===== src/rtl/pong_score_if.sv =====
// Signal bundle between the pong score/display block and its environment:
// point and clear requests in, scores, game status and 7-segment drive out.
interface pong_score_if;
  logic       p1_point;
  logic       p2_point;
  logic       clear;
  logic [3:0] p1_score;
  logic [3:0] p2_score;
  logic       game_over;
  logic       winner;
  logic [6:0] seg;
  logic [3:0] an;
  logic       dp;

  modport master (
    output p1_point, p2_point, clear,
    input  p1_score, p2_score, game_over, winner, seg, an, dp
  );

  modport slave (
    input  p1_point, p2_point, clear,
    output p1_score, p2_score, game_over, winner, seg, an, dp
  );
endinterface


===== src/rtl/pong_score.sv =====
// Two-player pong scoreboard: rising-edge point crediting, PLAY/OVER game FSM
// and a multiplexed 4-digit seven-segment display (p1, dash, dash, p2).
module pong_score #(
  parameter int WIN_SCORE   = 9,
  parameter int REFRESH_DIV = 100000
) (
  input  logic        clk,
  input  logic        reset_n,
  pong_score_if.slave bus
);

  localparam int          RW      = $clog2(REFRESH_DIV);
  localparam logic [3:0]  WIN     = 4'(WIN_SCORE);
  localparam logic [RW-1:0] REF_MAX = RW'(REFRESH_DIV - 1);
  localparam logic [6:0]  SEG_DASH = 7'b0111111;

  typedef enum logic {PLAY = 1'b0, OVER = 1'b1} state_t;

  state_t        state_q, state_d;
  logic [3:0]    p1_score_q, p1_score_d;
  logic [3:0]    p2_score_q, p2_score_d;
  logic          winner_q, winner_d;
  logic          p1_prev_q, p2_prev_q;
  logic [RW-1:0] refresh_q, refresh_d;
  logic [1:0]    digit_q, digit_d;
  logic [6:0]    seg_q, seg_d;
  logic [3:0]    an_q, an_d;
  logic          dp_q, dp_d;

  logic p1_rise, p2_rise, p1_credit, p2_credit;

  function automatic logic [6:0] seg_enc(input logic [3:0] v);
    logic [6:0] s;
    case (v)
      4'd0:    s = 7'b1000000;
      4'd1:    s = 7'b1111001;
      4'd2:    s = 7'b0100100;
      4'd3:    s = 7'b0110000;
      4'd4:    s = 7'b0011001;
      4'd5:    s = 7'b0010010;
      4'd6:    s = 7'b0000010;
      4'd7:    s = 7'b1111000;
      4'd8:    s = 7'b0000000;
      4'd9:    s = 7'b0010000;
      default: s = SEG_DASH;
    endcase
    return s;
  endfunction

  // Simultaneous rises cancel each other so neither player is credited.
  assign p1_rise   = bus.p1_point & ~p1_prev_q;
  assign p2_rise   = bus.p2_point & ~p2_prev_q;
  assign p1_credit = p1_rise & ~p2_rise;
  assign p2_credit = p2_rise & ~p1_rise;

  // Game state and score next-state; clear outranks any point this cycle.
  always_comb begin
    state_d    = state_q;
    p1_score_d = p1_score_q;
    p2_score_d = p2_score_q;
    winner_d   = winner_q;
    if (bus.clear) begin
      state_d    = PLAY;
      p1_score_d = 4'd0;
      p2_score_d = 4'd0;
      winner_d   = 1'b0;
    end else if ((state_q == PLAY) && p1_credit && (p1_score_q < WIN)) begin
      p1_score_d = p1_score_q + 4'd1;
      if ((p1_score_q + 4'd1) == WIN) begin
        state_d  = OVER;
        winner_d = 1'b0;
      end else begin
        state_d  = PLAY;
      end
    end else if ((state_q == PLAY) && p2_credit && (p2_score_q < WIN)) begin
      p2_score_d = p2_score_q + 4'd1;
      if ((p2_score_q + 4'd1) == WIN) begin
        state_d  = OVER;
        winner_d = 1'b1;
      end else begin
        state_d  = PLAY;
      end
    end else begin
      state_d = state_q;
    end
  end

  // Display scan: digit index advances once per refresh period.
  always_comb begin
    refresh_d = refresh_q + RW'(1);
    digit_d   = digit_q;
    if (refresh_q == REF_MAX) begin
      refresh_d = '0;
      digit_d   = digit_q + 2'd1;
    end else begin
      digit_d   = digit_q;
    end
    case (digit_q)
      2'd0:    seg_d = seg_enc(p2_score_q);
      2'd3:    seg_d = seg_enc(p1_score_q);
      default: seg_d = SEG_DASH;
    endcase
    an_d = ~(4'b0001 << digit_q);
    dp_d = ~((state_q == OVER) &&
             (((winner_q == 1'b0) && (digit_q == 2'd3)) ||
              ((winner_q == 1'b1) && (digit_q == 2'd0))));
  end

  // All state and display registers, cleared asynchronously.
  always_ff @(posedge clk or negedge reset_n) begin
    if (!reset_n) begin
      state_q    <= PLAY;
      p1_score_q <= 4'd0;
      p2_score_q <= 4'd0;
      winner_q   <= 1'b0;
      p1_prev_q  <= 1'b0;
      p2_prev_q  <= 1'b0;
      refresh_q  <= '0;
      digit_q    <= 2'd0;
      seg_q      <= 7'b1000000;
      an_q       <= 4'b1110;
      dp_q       <= 1'b1;
    end else begin
      state_q    <= state_d;
      p1_score_q <= p1_score_d;
      p2_score_q <= p2_score_d;
      winner_q   <= winner_d;
      p1_prev_q  <= bus.p1_point;
      p2_prev_q  <= bus.p2_point;
      refresh_q  <= refresh_d;
      digit_q    <= digit_d;
      seg_q      <= seg_d;
      an_q       <= an_d;
      dp_q       <= dp_d;
    end
  end

  assign bus.p1_score  = p1_score_q;
  assign bus.p2_score  = p2_score_q;
  assign bus.game_over = (state_q == OVER);
  assign bus.winner    = winner_q;
  assign bus.seg       = seg_q;
  assign bus.an        = an_q;
  assign bus.dp        = dp_q;

endmodule


===== src/flat_wrapper.sv =====
// flat-port wrapper written by rule: the top's interface ports become plain ports
module pong_score_flat 
#(
  parameter int WIN_SCORE   = 9,
  parameter int REFRESH_DIV = 100000
)
  (clk, reset_n, bus_p1_point, bus_p2_point, bus_clear, bus_p1_score, bus_p2_score, bus_game_over, bus_winner, bus_seg, bus_an, bus_dp);
  pong_score_if bus_i ();
  input  logic clk;
  input  logic reset_n;
  input wire logic [$bits(bus_i.p1_point)-1:0] bus_p1_point;
  input wire logic [$bits(bus_i.p2_point)-1:0] bus_p2_point;
  input wire logic [$bits(bus_i.clear)-1:0] bus_clear;
  output wire logic [$bits(bus_i.p1_score)-1:0] bus_p1_score;
  output wire logic [$bits(bus_i.p2_score)-1:0] bus_p2_score;
  output wire logic [$bits(bus_i.game_over)-1:0] bus_game_over;
  output wire logic [$bits(bus_i.winner)-1:0] bus_winner;
  output wire logic [$bits(bus_i.seg)-1:0] bus_seg;
  output wire logic [$bits(bus_i.an)-1:0] bus_an;
  output wire logic [$bits(bus_i.dp)-1:0] bus_dp;
  assign bus_i.p1_point = bus_p1_point;
  assign bus_i.p2_point = bus_p2_point;
  assign bus_i.clear = bus_clear;
  assign bus_p1_score = bus_i.p1_score;
  assign bus_p2_score = bus_i.p2_score;
  assign bus_game_over = bus_i.game_over;
  assign bus_winner = bus_i.winner;
  assign bus_seg = bus_i.seg;
  assign bus_an = bus_i.an;
  assign bus_dp = bus_i.dp;
  pong_score #(.WIN_SCORE(WIN_SCORE), .REFRESH_DIV(REFRESH_DIV)) u_core (.clk(clk), .reset_n(reset_n), .bus(bus_i));
endmodule

===== config.mk =====
export PLATFORM = asap7
export DESIGN_NAME = pong_score_flat
export DESIGN_NICKNAME = d
export VERILOG_FILES = /design/src/rtl/pong_score_if.sv /design/src/rtl/pong_score.sv /design/src/flat_wrapper.sv
export SDC_FILE = /design/constraint.sdc
export NUM_CORES = 1
export LEC_CHECK = 0
export ABC_AREA = 1
export BUFFER_PORTS_ARGS = -buffer_cell BUFx2_ASAP7_75t_R
export CORE_AREA = 1.5 1.5 10.6 10.8
export CORNER = WC
export CTS_BUF_LIST = BUFx16f_ASAP7_75t_R
export CTS_CLUSTER_DIAMETER = 50
export CTS_CLUSTER_SIZE = 25
export DETAILED_ROUTE_END_ITERATION = 12
export DIE_AREA = 0 0 12.1 12.3
export PLACE_DENSITY = 0.7
export RECOVER_POWER = 100
export SKIP_CTS_REPAIR_TIMING = 1
export SLEW_MARGIN = 20
export SYNTH_ARGS = -nofsm -noshare
export SYNTH_HDL_FRONTEND = slang
export SYNTH_SLANG_ARGS = --single-unit

===== constraint.sdc =====
# times in ps, capacitances in fF
create_clock -name clk -period 440 [get_ports clk]
set_input_delay 22 -clock clk [delete_from_list [all_inputs] [get_ports clk]]
set_output_delay 22 -clock clk [all_outputs]
set_load 1 [all_outputs]

### Word-level counts from Yosys, hierarchy flattened

Memory sizes are Yosys's and may differ from the RTL's.
Cells that the tools add are included.

| word-level totals | value |
|---|---|
| bits in registers | 43 |
| memory bits (read-only) | 224 |
| input bits | 5 |
| output and inout bits | 22 |
| word-level logic and storage cells | 70 |
| memories kept | 2 |

| cells by class | value |
|---|---|
| $add $sub $neg | 4 |
| order comparisons | 2 |
| equality and inequality tests | 6 |
| shift operators | 1 |
| mux-type cells | 17 |
| bitwise gates (word level) | 12 |
| reductions and logical operators | 15 |

Memories:

| memory | depth | width | rd ports | clocked after Yosys merged registers in | wr ports | line | RTL |
|---|---|---|---|---|---|---|---|
| (name not given) | 16 | 7 | 1 | 0 | 0 | pong_score.sv:34 | `case (v)` |
| (name not given) | 16 | 7 | 1 | 0 | 0 | pong_score.sv:34 |  |

Operators by type and width:

| cell | number |
|---|---|
| 4-bit two-way mux | 5 |
| 17-bit by 1-bit adder with 17-bit output (second input constant) | 1 |
| 17-bit == test (second input constant) | 1 |
| 17-bit two-way mux | 1 |
| 7-bit one-hot mux with 2 select lines | 1 |
| 1-bit two-way mux | 10 |
| 4-bit by 1-bit adder with 4-bit output (second input constant) | 2 |
| 4-bit == test (second input constant) | 2 |
| 4-bit < comparator (second input constant) | 2 |
| 1-bit logical AND | 7 |
| 1-bit NOT | 7 |
| 3-bit nonzero test | 2 |
| 1-bit bitwise AND | 4 |
| 4-bit NOT | 1 |
| 2-bit nonzero test | 2 |
| 1-bit by 2-bit left shift with 4-bit output (first input constant) | 1 |
| 3-bit inequality test (second input constant) | 1 |
| 3-bit AND reduction | 1 |
| 2-bit by 1-bit adder with 2-bit output (second input constant) | 1 |
| 2-bit == test (second input constant) | 1 |
| 2-bit logical NOT | 1 |
| 2-bit inequality test (second input constant) | 1 |
| 2-bit AND reduction | 1 |
| 1-bit logical OR | 1 |

### Logic depth before layout (Yosys ltp)

Gate-level depths: netlist of run 1.

| logic depth | value |
|---|---|
| depth in word-level cells | 9 |
| mapped depth | 7 |
| gate-level depth less buffers | 7 |

### Least setup slack after synthesis of run 1

OpenSTA, ideal clock, no wires.

| timing path | value |
|---|---|
| path kind | flip-flop to flip-flop |
| start | register u_core.refresh_q[0] |
| end | register u_core.digit_q[0] |
| arrival time | 308.4 ps |
| required time | 405.7 ps |
| slack | 97.2 ps |
| cell stages (with the launch flop) | 6 |
| buffers on the path | 0 |
| cells stage by stage | DFFASRHQNx1 -> NOR2x2 -> AND2x2 -> NAND3x1 -> NOR2x1 -> XOR2x2 |

| on the way | value |
|---|---|
| word-level cells in the longest chain between the ends | 1 |

Ends and longest elaborated chain:

| what | line | RTL |
|---|---|---|
| start, declared | pong_score.sv:24 | `logic [RW-1:0] refresh_q, refresh_d;` |
| start signal, assigned | pong_score.sv:130 | `refresh_q <= refresh_d;` |
| 17-bit == test | pong_score.sv:92 | `if (refresh_q == REF_MAX) begin` |
| end signal, assigned | pong_score.sv:131 | `digit_q <= digit_d;` |
| end, declared | pong_score.sv:25 | `logic [1:0] digit_q, digit_d;` |

Every way passes these cells.
A chain may end at the register's enable or synchronous reset.

### Worst setup path after layout of run 1

| timing path | value |
|---|---|
| start | register u_core.refresh_q[5] |
| end | register u_core.refresh_q[9] |

| on the way | value |
|---|---|
| word-level cells in the longest chain between the ends | 2 |
| elaborated cells between the ends (all ways) | 3 |
| classes of those cells | add/sub: 1; eq/ne: 1; mux: 1 |

Ends and longest elaborated chain:

| what | line |
|---|---|
| 17-bit by 1-bit adder with 17-bit output / 17-bit == test (equally long branches) | pong_score.sv:90, pong_score.sv:92 |
| 17-bit two-way mux (*) | pong_score.sv:92 |
| named net u_core.refresh_d[9] | pong_score.sv:24 |

Mark *: on every way through the listed nets, which the timed path passes. The rest lies on a longest branch.

==> results.cfg, run 1 <==
[final_layout]
antenna_cells = 0
stdcell_count = 429
stdcell_area_sq_um = 47.2
syn_to_final_growth_pct = 16.2
post-route-util = 0.567
final_common_cell = INVx1
nets = 365
drive_above_1_share = 0.249
layout_common_cells = 46 x INVx1, 43 x DFFASRHQNx1, 43 x TIEHIx1, 39 x NOR2x1, 33 x BUFx2

[clocking]
cts_max_level = 2
cts_tree = built
clk_pin_slew_ps = 16
clock_sinks = 43
numCtsBuffers = 5
clk_path_buf_depth = 2
root_buffer = BUFx16f
worstSkewPairLatency_ps = 56

[route]
first_pass_iters = 3
dr_wl_m3_um = 334
wl_um = 658
m4_length_um = 41
drc = 0
wl_per_cell_um = 1.53
ant_nets = 0
m2Wirelength_um = 262
via_per_inst = 5.88
vias = 2523
drt_iter0_markers = 60

[yosys]
syn_inst = 286
yosysWarnings = 1
ys_seq_elements = 43
syn_area_per_cell_sq_um = 0.142
synth_ff_type = DFFASRHQNx1
syn-cell-area_sq_um = 40.6
yosys.cell_types.count = 31
ys_async_sr_fraction = 1.00
ys_seq_area_frac = 0.401

[timing]
worstMarginPinSlew_ps = 187
fin_skew_ps = 3.52
fmax_mhz = 2550
relSlewSlack = 0.416
min_period_over_period = 0.892
tns_ps = 0
min_period_ps = 393
grt_setup_unrepaired = no
report.final.setup_viol = 0
hold_viol = 0
worst_slack_ps = 47.4
maxSlewViolCount = 0

[placement]
placed_area_sq_um = 45.5
routabilityCongestion = 0.531
dp_cells = 416
dp_hpwl_um = 521
port_buffers = 26
dp_slack_ps = 67.7

[floorplan]
start_util = 0.488
die_x_um = 12.1
row_count = 34
die_area_sq_um = 149
io_pins = 27
die_h_um = 12.3
core_sq_um = 83.3

[setup_path]
critical_path.max_stage_delay_ps = 132
cpLargestDelayFamily = simple AND/OR/NAND/NOR gates
path_cells = NOR2x2 > NAND2x1 > NOR2x1 > NAND2x1 > NOR2x1 > AOI211x1
worst_setup_path_end_kind = flip-flop
critPathRequiredTime_ps = 465
path_class = flip-flop to flip-flop
crit_path_start_kind = flip-flop
critPathMaxFanout = 6
cp_slowest_cell = DFFASRHQNx1
worstPathArrival_ps = 418
crit_buf_inv = 0

[run]
drv_cap = 0

[power_and_ir_drop]
leakage_nw = 510
ir_drop_uv = 2010
power.density_nw_per_um2 = 3730

[global_routing]
grt_overflow = 0
grt_first_pass_wirelength_mm = 1.11
grt_max_degree = 27
grt_pass1_vias = 2316
grt_usage = 0.0570

[run_status]
outcome = finished clean

[min_path]
hold_path.class = input port to async pin
## state kept, by name, summed over array words and instances, names as in the netlist
signal,cells
u_core.bus.an,4
u_core.bus.winner,1
u_core.bus.seg,7
u_core.bus.p2_score,4
u_core.bus.dp,1
u_core.bus.game_over,1
u_core.p2_prev_q,1
u_core.p1_prev_q,1
u_core.bus.p1_score,4
u_core.refresh_q,17
u_core.digit_q,2
## cells in the mapped netlist (5+ instances only)
master / n / share of area
AND2x2: 12 / 0.026
AND3x1: 6 / 0.013
AO21x1: 9 / 0.019
AOI21x1: 15 / 0.043
BUFx6f: 5 / 0.018
DFFASRHQNx1: 43 / 0.40
INVx1: 35 / 0.038
INVx2: 9 / 0.013
NAND2x1: 26 / 0.056
NAND2x2: 7 / 0.025
NAND3x1: 13 / 0.051
NOR2x1: 37 / 0.080
NOR2x2: 7 / 0.025
NOR3x1: 5 / 0.020
OA21x2: 11 / 0.028
OAI21x1: 14 / 0.040
OR3x1: 5 / 0.011
XOR2x2: 10 / 0.039
## where the power goes
| group | total, mW | switching [mW] | internal [mW] |
|---|---|---|---|
| registers | 0.0610 | 0.00125 | 0.0597 |
| logic | 0.0181 | 0.0113 | 0.00641 |
| clock network | 0.0972 | 0.0348 | 0.0623 |
| total | 0.176 | 0.0474 | 0.128 |
## routing by layer
metal	global-route usage	part of all wire	vias up
M1	-	-	999
M6	0	0	0
M5	0.0150	0.030	0
M2	0.127	0.40	1386
M3	0.119	0.51	115
M7	0	0	-
M4	0.0159	0.062	23
## worst register-to-register path, stage by stage (launching register included)
cell,delay (ps)
DFFASRHQNx1,132
NOR2x2,38
NAND2x1,39
NOR2x1,48
NAND2x1,54
NOR2x1,29
AOI211x1,23
## cell families (layout without fill, tap and decap cells)
logic type      after synthesis  in the layout  share of synthesized area
simple gates                122            122                      0.321
other cells                   1             43                    0.00108
flops                        43             43                      0.401
buf+inv                      53             86                     0.0771
xor+xnor                     12             12                     0.0474
compound gates               55             55                      0.152
## area by class of cell
type	instances	area (sq um)
fillers	460	36.1
multi-input cells	189	20.9
flip-flops and latches	43	16.3
repair buffers	33	2.41
inverters	45	1.98
well taps	68	1.98
tie cells	43	1.88
clock buffers	5	1.60
clock inverters	3	0.146
## metrics by stage
stage / total power [mW] / hold WS, ps
after floorplan: 0.0746 / -20.8
after global placement: 0.0799 / 34.0
after detailed placement: 0.0799 / 34.0
after CTS: 0.178 / -28.2
after global routing: 0.183 / 7.38
final: 0.176 / 1.58
## worst paths after layout
check	startpoint	endpoint	slack (ps)	cells past startpoint
setup reg to reg	u_core.refresh_q[5]	u_core.refresh_q[9]	47	6
max in group asynchronous	reset_n	u_core.bus.seg[3]	305	2
hold reg to reg	u_core.bus.winner	u_core.bus.winner	90	1
setup / recovery	u_core.refresh_q[5]	u_core.refresh_q[9]	47	6
hold / removal	reset_n	u_core.bus.seg[0]	2	1
min in group clk	bus_clear	u_core.bus.p2_score[1]	14	3
Power figures use the tool's default switching activity.
==> inputs of run 2 (changes only) <==
ABC_AREA = unset   (was 1)
CORE_AREA = 1.5 1.5 9.7 9.9   (was 1.5 1.5 10.6 10.8)
DIE_AREA = 0 0 11.2 11.4   (was 0 0 12.1 12.3)
PLACE_DENSITY = 0.71   (was 0.7)
==> run 2 against run 1 <==
Net effect:
- non-clock buffer count rose by 16
- clock skew rose by 0.37 ps
- clock power rose by 1%
- setup slack got worse by 38 ps
- maximum frequency fell by 8.9%
- sequential cell count did not move
- sequential share of layout area rose by 5.3 points
- count of clock-buffer cells in the layout did not move
- hold slack got worse by 1.5 ps
==> results.cfg, run 2 <==
[run_status]
outcome = finished clean

[yosys]
yosysTopAreaCellShare = 0.492
synth.top_cells.by_area = DFFASRHQNx1 49%, AO21x1 5.8%, XNOR2x2 5.3%
ys_async_sr_fraction = 1.00
yosysMostFrequentCell = DFFASRHQNx1
post-synth-top-area-cell = DFFASRHQNx1
syn_inst = 226
yosysWarnings = 1
syn_area_per_cell_sq_um = 0.147
ys_seq_area_frac = 0.492
ys_seq_elements = 43
syn-cell-area_sq_um = 33.1
yosys.cell_types.count = 26
synth_ff_type = DFFASRHQNx1
synth_common_cells = 43 x DFFASRHQNx1, 33 x INVx1, 22 x AO21x1, 13 x AND2x2, 13 x BUFx2

[setup_path]
r2r_cells = 5
r2r-start = u_core.refresh_q[4]
worst_setup_path_end_kind = flip-flop
worstPathArrival_ps = 455
critPathRequiredTime_ps = 464
path_class = flip-flop to flip-flop
critPathMaxFanout = 6
crit_path_start_kind = flip-flop
r2r_end = u_core.refresh_q[14]
r2r_setup_slack_ps = 9

[route]
vias = 2247
via_per_inst = 6.06
ant_nets = 0
wl_um = 562
drt_iter0_markers = 49
wl_per_cell_um = 1.51
drc = 0
first_pass_iters = 2

[clocking]
cts_max_level = 2
clk_path_buf_depth = 2
numCtsBuffers = 5
clock_sinks = 43
root_buffer = BUFx16f
cts_tree = built
clk_pin_slew_ps = 17
worstSkewPairLatency_ps = 57

[floorplan]
io_pins = 27
core_sq_um = 66.0
die_area_sq_um = 128
die_h_um = 11.4
start_util = 0.501
row_count = 30
die_x_um = 11.2

[power_and_ir_drop]
leakage_nw = 481
power_switching_share = 0.262
power.density_nw_per_um2 = 4360
intPower_mw = 0.131
clkPwrFrac = 0.551
power.switching_mw = 0.0467
seq_power_share = 0.344
ir_drop_uv = 2170
power.total_mw = 0.179
combPwrFrac = 0.106

[final_layout]
layout_common_cells = 49 x BUFx2, 43 x DFFASRHQNx1, 43 x TIEHIx1, 34 x INVx1, 22 x AO21x1
regArea_sq_um = 16.3
largest_reg_flops = 17
syn_to_final_growth_pct = 23.7
largest-register = u_core.refresh_q
fillers = 381
final_common_cell = BUFx2
stdcell_count = 371
drive_above_1_share = 0.344
multi_input_area_sq_um = 14.2
antenna_cells = 0
nets = 315

[timing]
hold_viol = 0
min_period_ps = 431
fmax_mhz = 2320
report.final.setup_viol = 0
tns_ps = 0
min_period_over_period = 0.980
relSlewSlack = 0.426
maxSlewViolCount = 0
fin_skew_ps = 3.88
worstMarginPinSlew_ps = 184

[min_path]
hold_path.class = input port to async pin

[global_routing]
grt_max_degree = 26
gr-max-usage-layer = M2
grt.m4_usage = 0.0234
grt_pass1_vias = 2102
use_m2 = 0.120
grt_first_pass_wirelength_um = 957
grtUsagem3 = 0.118
grt_overflow = 0
grt_usage = 0.0571

[placement]
routabilityCongestion = 0.549
dp_cells = 356
dp_hpwl_um = 431
port_buffers = 26

[run]
drv_cap = 0
run 2: cell count changes after synthesis, sizes merged, moves of 6 or more:
cell   before  now
AND3        6   12
AO21        9   22
AOI21      15    4
BUF         8   14
INV        45   33
NAND2      33   10
NAND3      14    0
NOR2       44   11
OAI21      14    5
XNOR2       2   11
run 2: worst max path at each step:
stage,start,to
finish,u_core.refresh_q[4],u_core.refresh_q[14]
global route,u_core.refresh_q[4],u_core.refresh_q[14]
CTS,u_core.refresh_q[4],u_core.refresh_q[14]
detailed placement,u_core.refresh_q[4],u_core.refresh_q[14]
global placement,u_core.refresh_q[4],u_core.refresh_q[14]
floorplan,u_core.refresh_q[0],u_core.refresh_q[14]
run 2: worst max-delay path, stage by stage (launching register included):
cell         delay [ps]
DFFASRHQNx1          92
OR5x2                91
OR5x1                92
OR3x1                62
OR2x2                43
XOR2x1               18
run 2: per-stage QoR:
stage | worst slack (ps) | utilization | hold WS (ps) | instance area (sq um)
5_1_grt | -2.45 | 0.620 | 5.51 | 41.0
3_5_place_dp | 7.30 | 0.586 | 31.9 | 38.7
4_1_cts | 9.16 | 0.613 | -29.3 | 40.5
6_report | 8.99 | 0.620 | 0.0380 | 41.0
3_3_place_gp | 13.7 | 0.586 | 31.9 | 38.7
2_1_floorplan | -21.7 | - | -20.8 | 34.9
run 2: layout make-up:
class                      count  area share
clock buffer                   5      0.0391
timing repair buffer          49      0.0872
tap                           60      0.0427
multi-input combinational    135       0.347
sequential                    43       0.398
tie                           43      0.0459
clock inverter                 3     0.00463
inverter                      33      0.0352
run 2: power groups by stage:
stage	logic [mW]	registers, mW	clock network [mW]
2_1_floorplan	0.0134	0.0618	0
3_3_place_gp	0.0182	0.0624	0
3_5_place_dp	0.0183	0.0624	0
4_1_cts	0.0184	0.0614	0.0994
5_1_grt	0.0202	0.0615	0.103
6_report	0.0188	0.0614	0.0983
run 2: kinds of logic after synthesis:
logic type      share of synthesized area
buf+inv                            0.0766
flops                               0.492
compound gates                      0.166
other cells                       0.00132
xor+xnor                           0.0876
simple gates                        0.176
run 2: per-layer routing:
metal	routed length [um]	share of wire	vias up
M4	51	0.091	16
M6	0	0	0
M5	11	0.020	0
M7	0	0	-
M1	-	-	857
M3	300	0.53	121
M2	200	0.36	1253
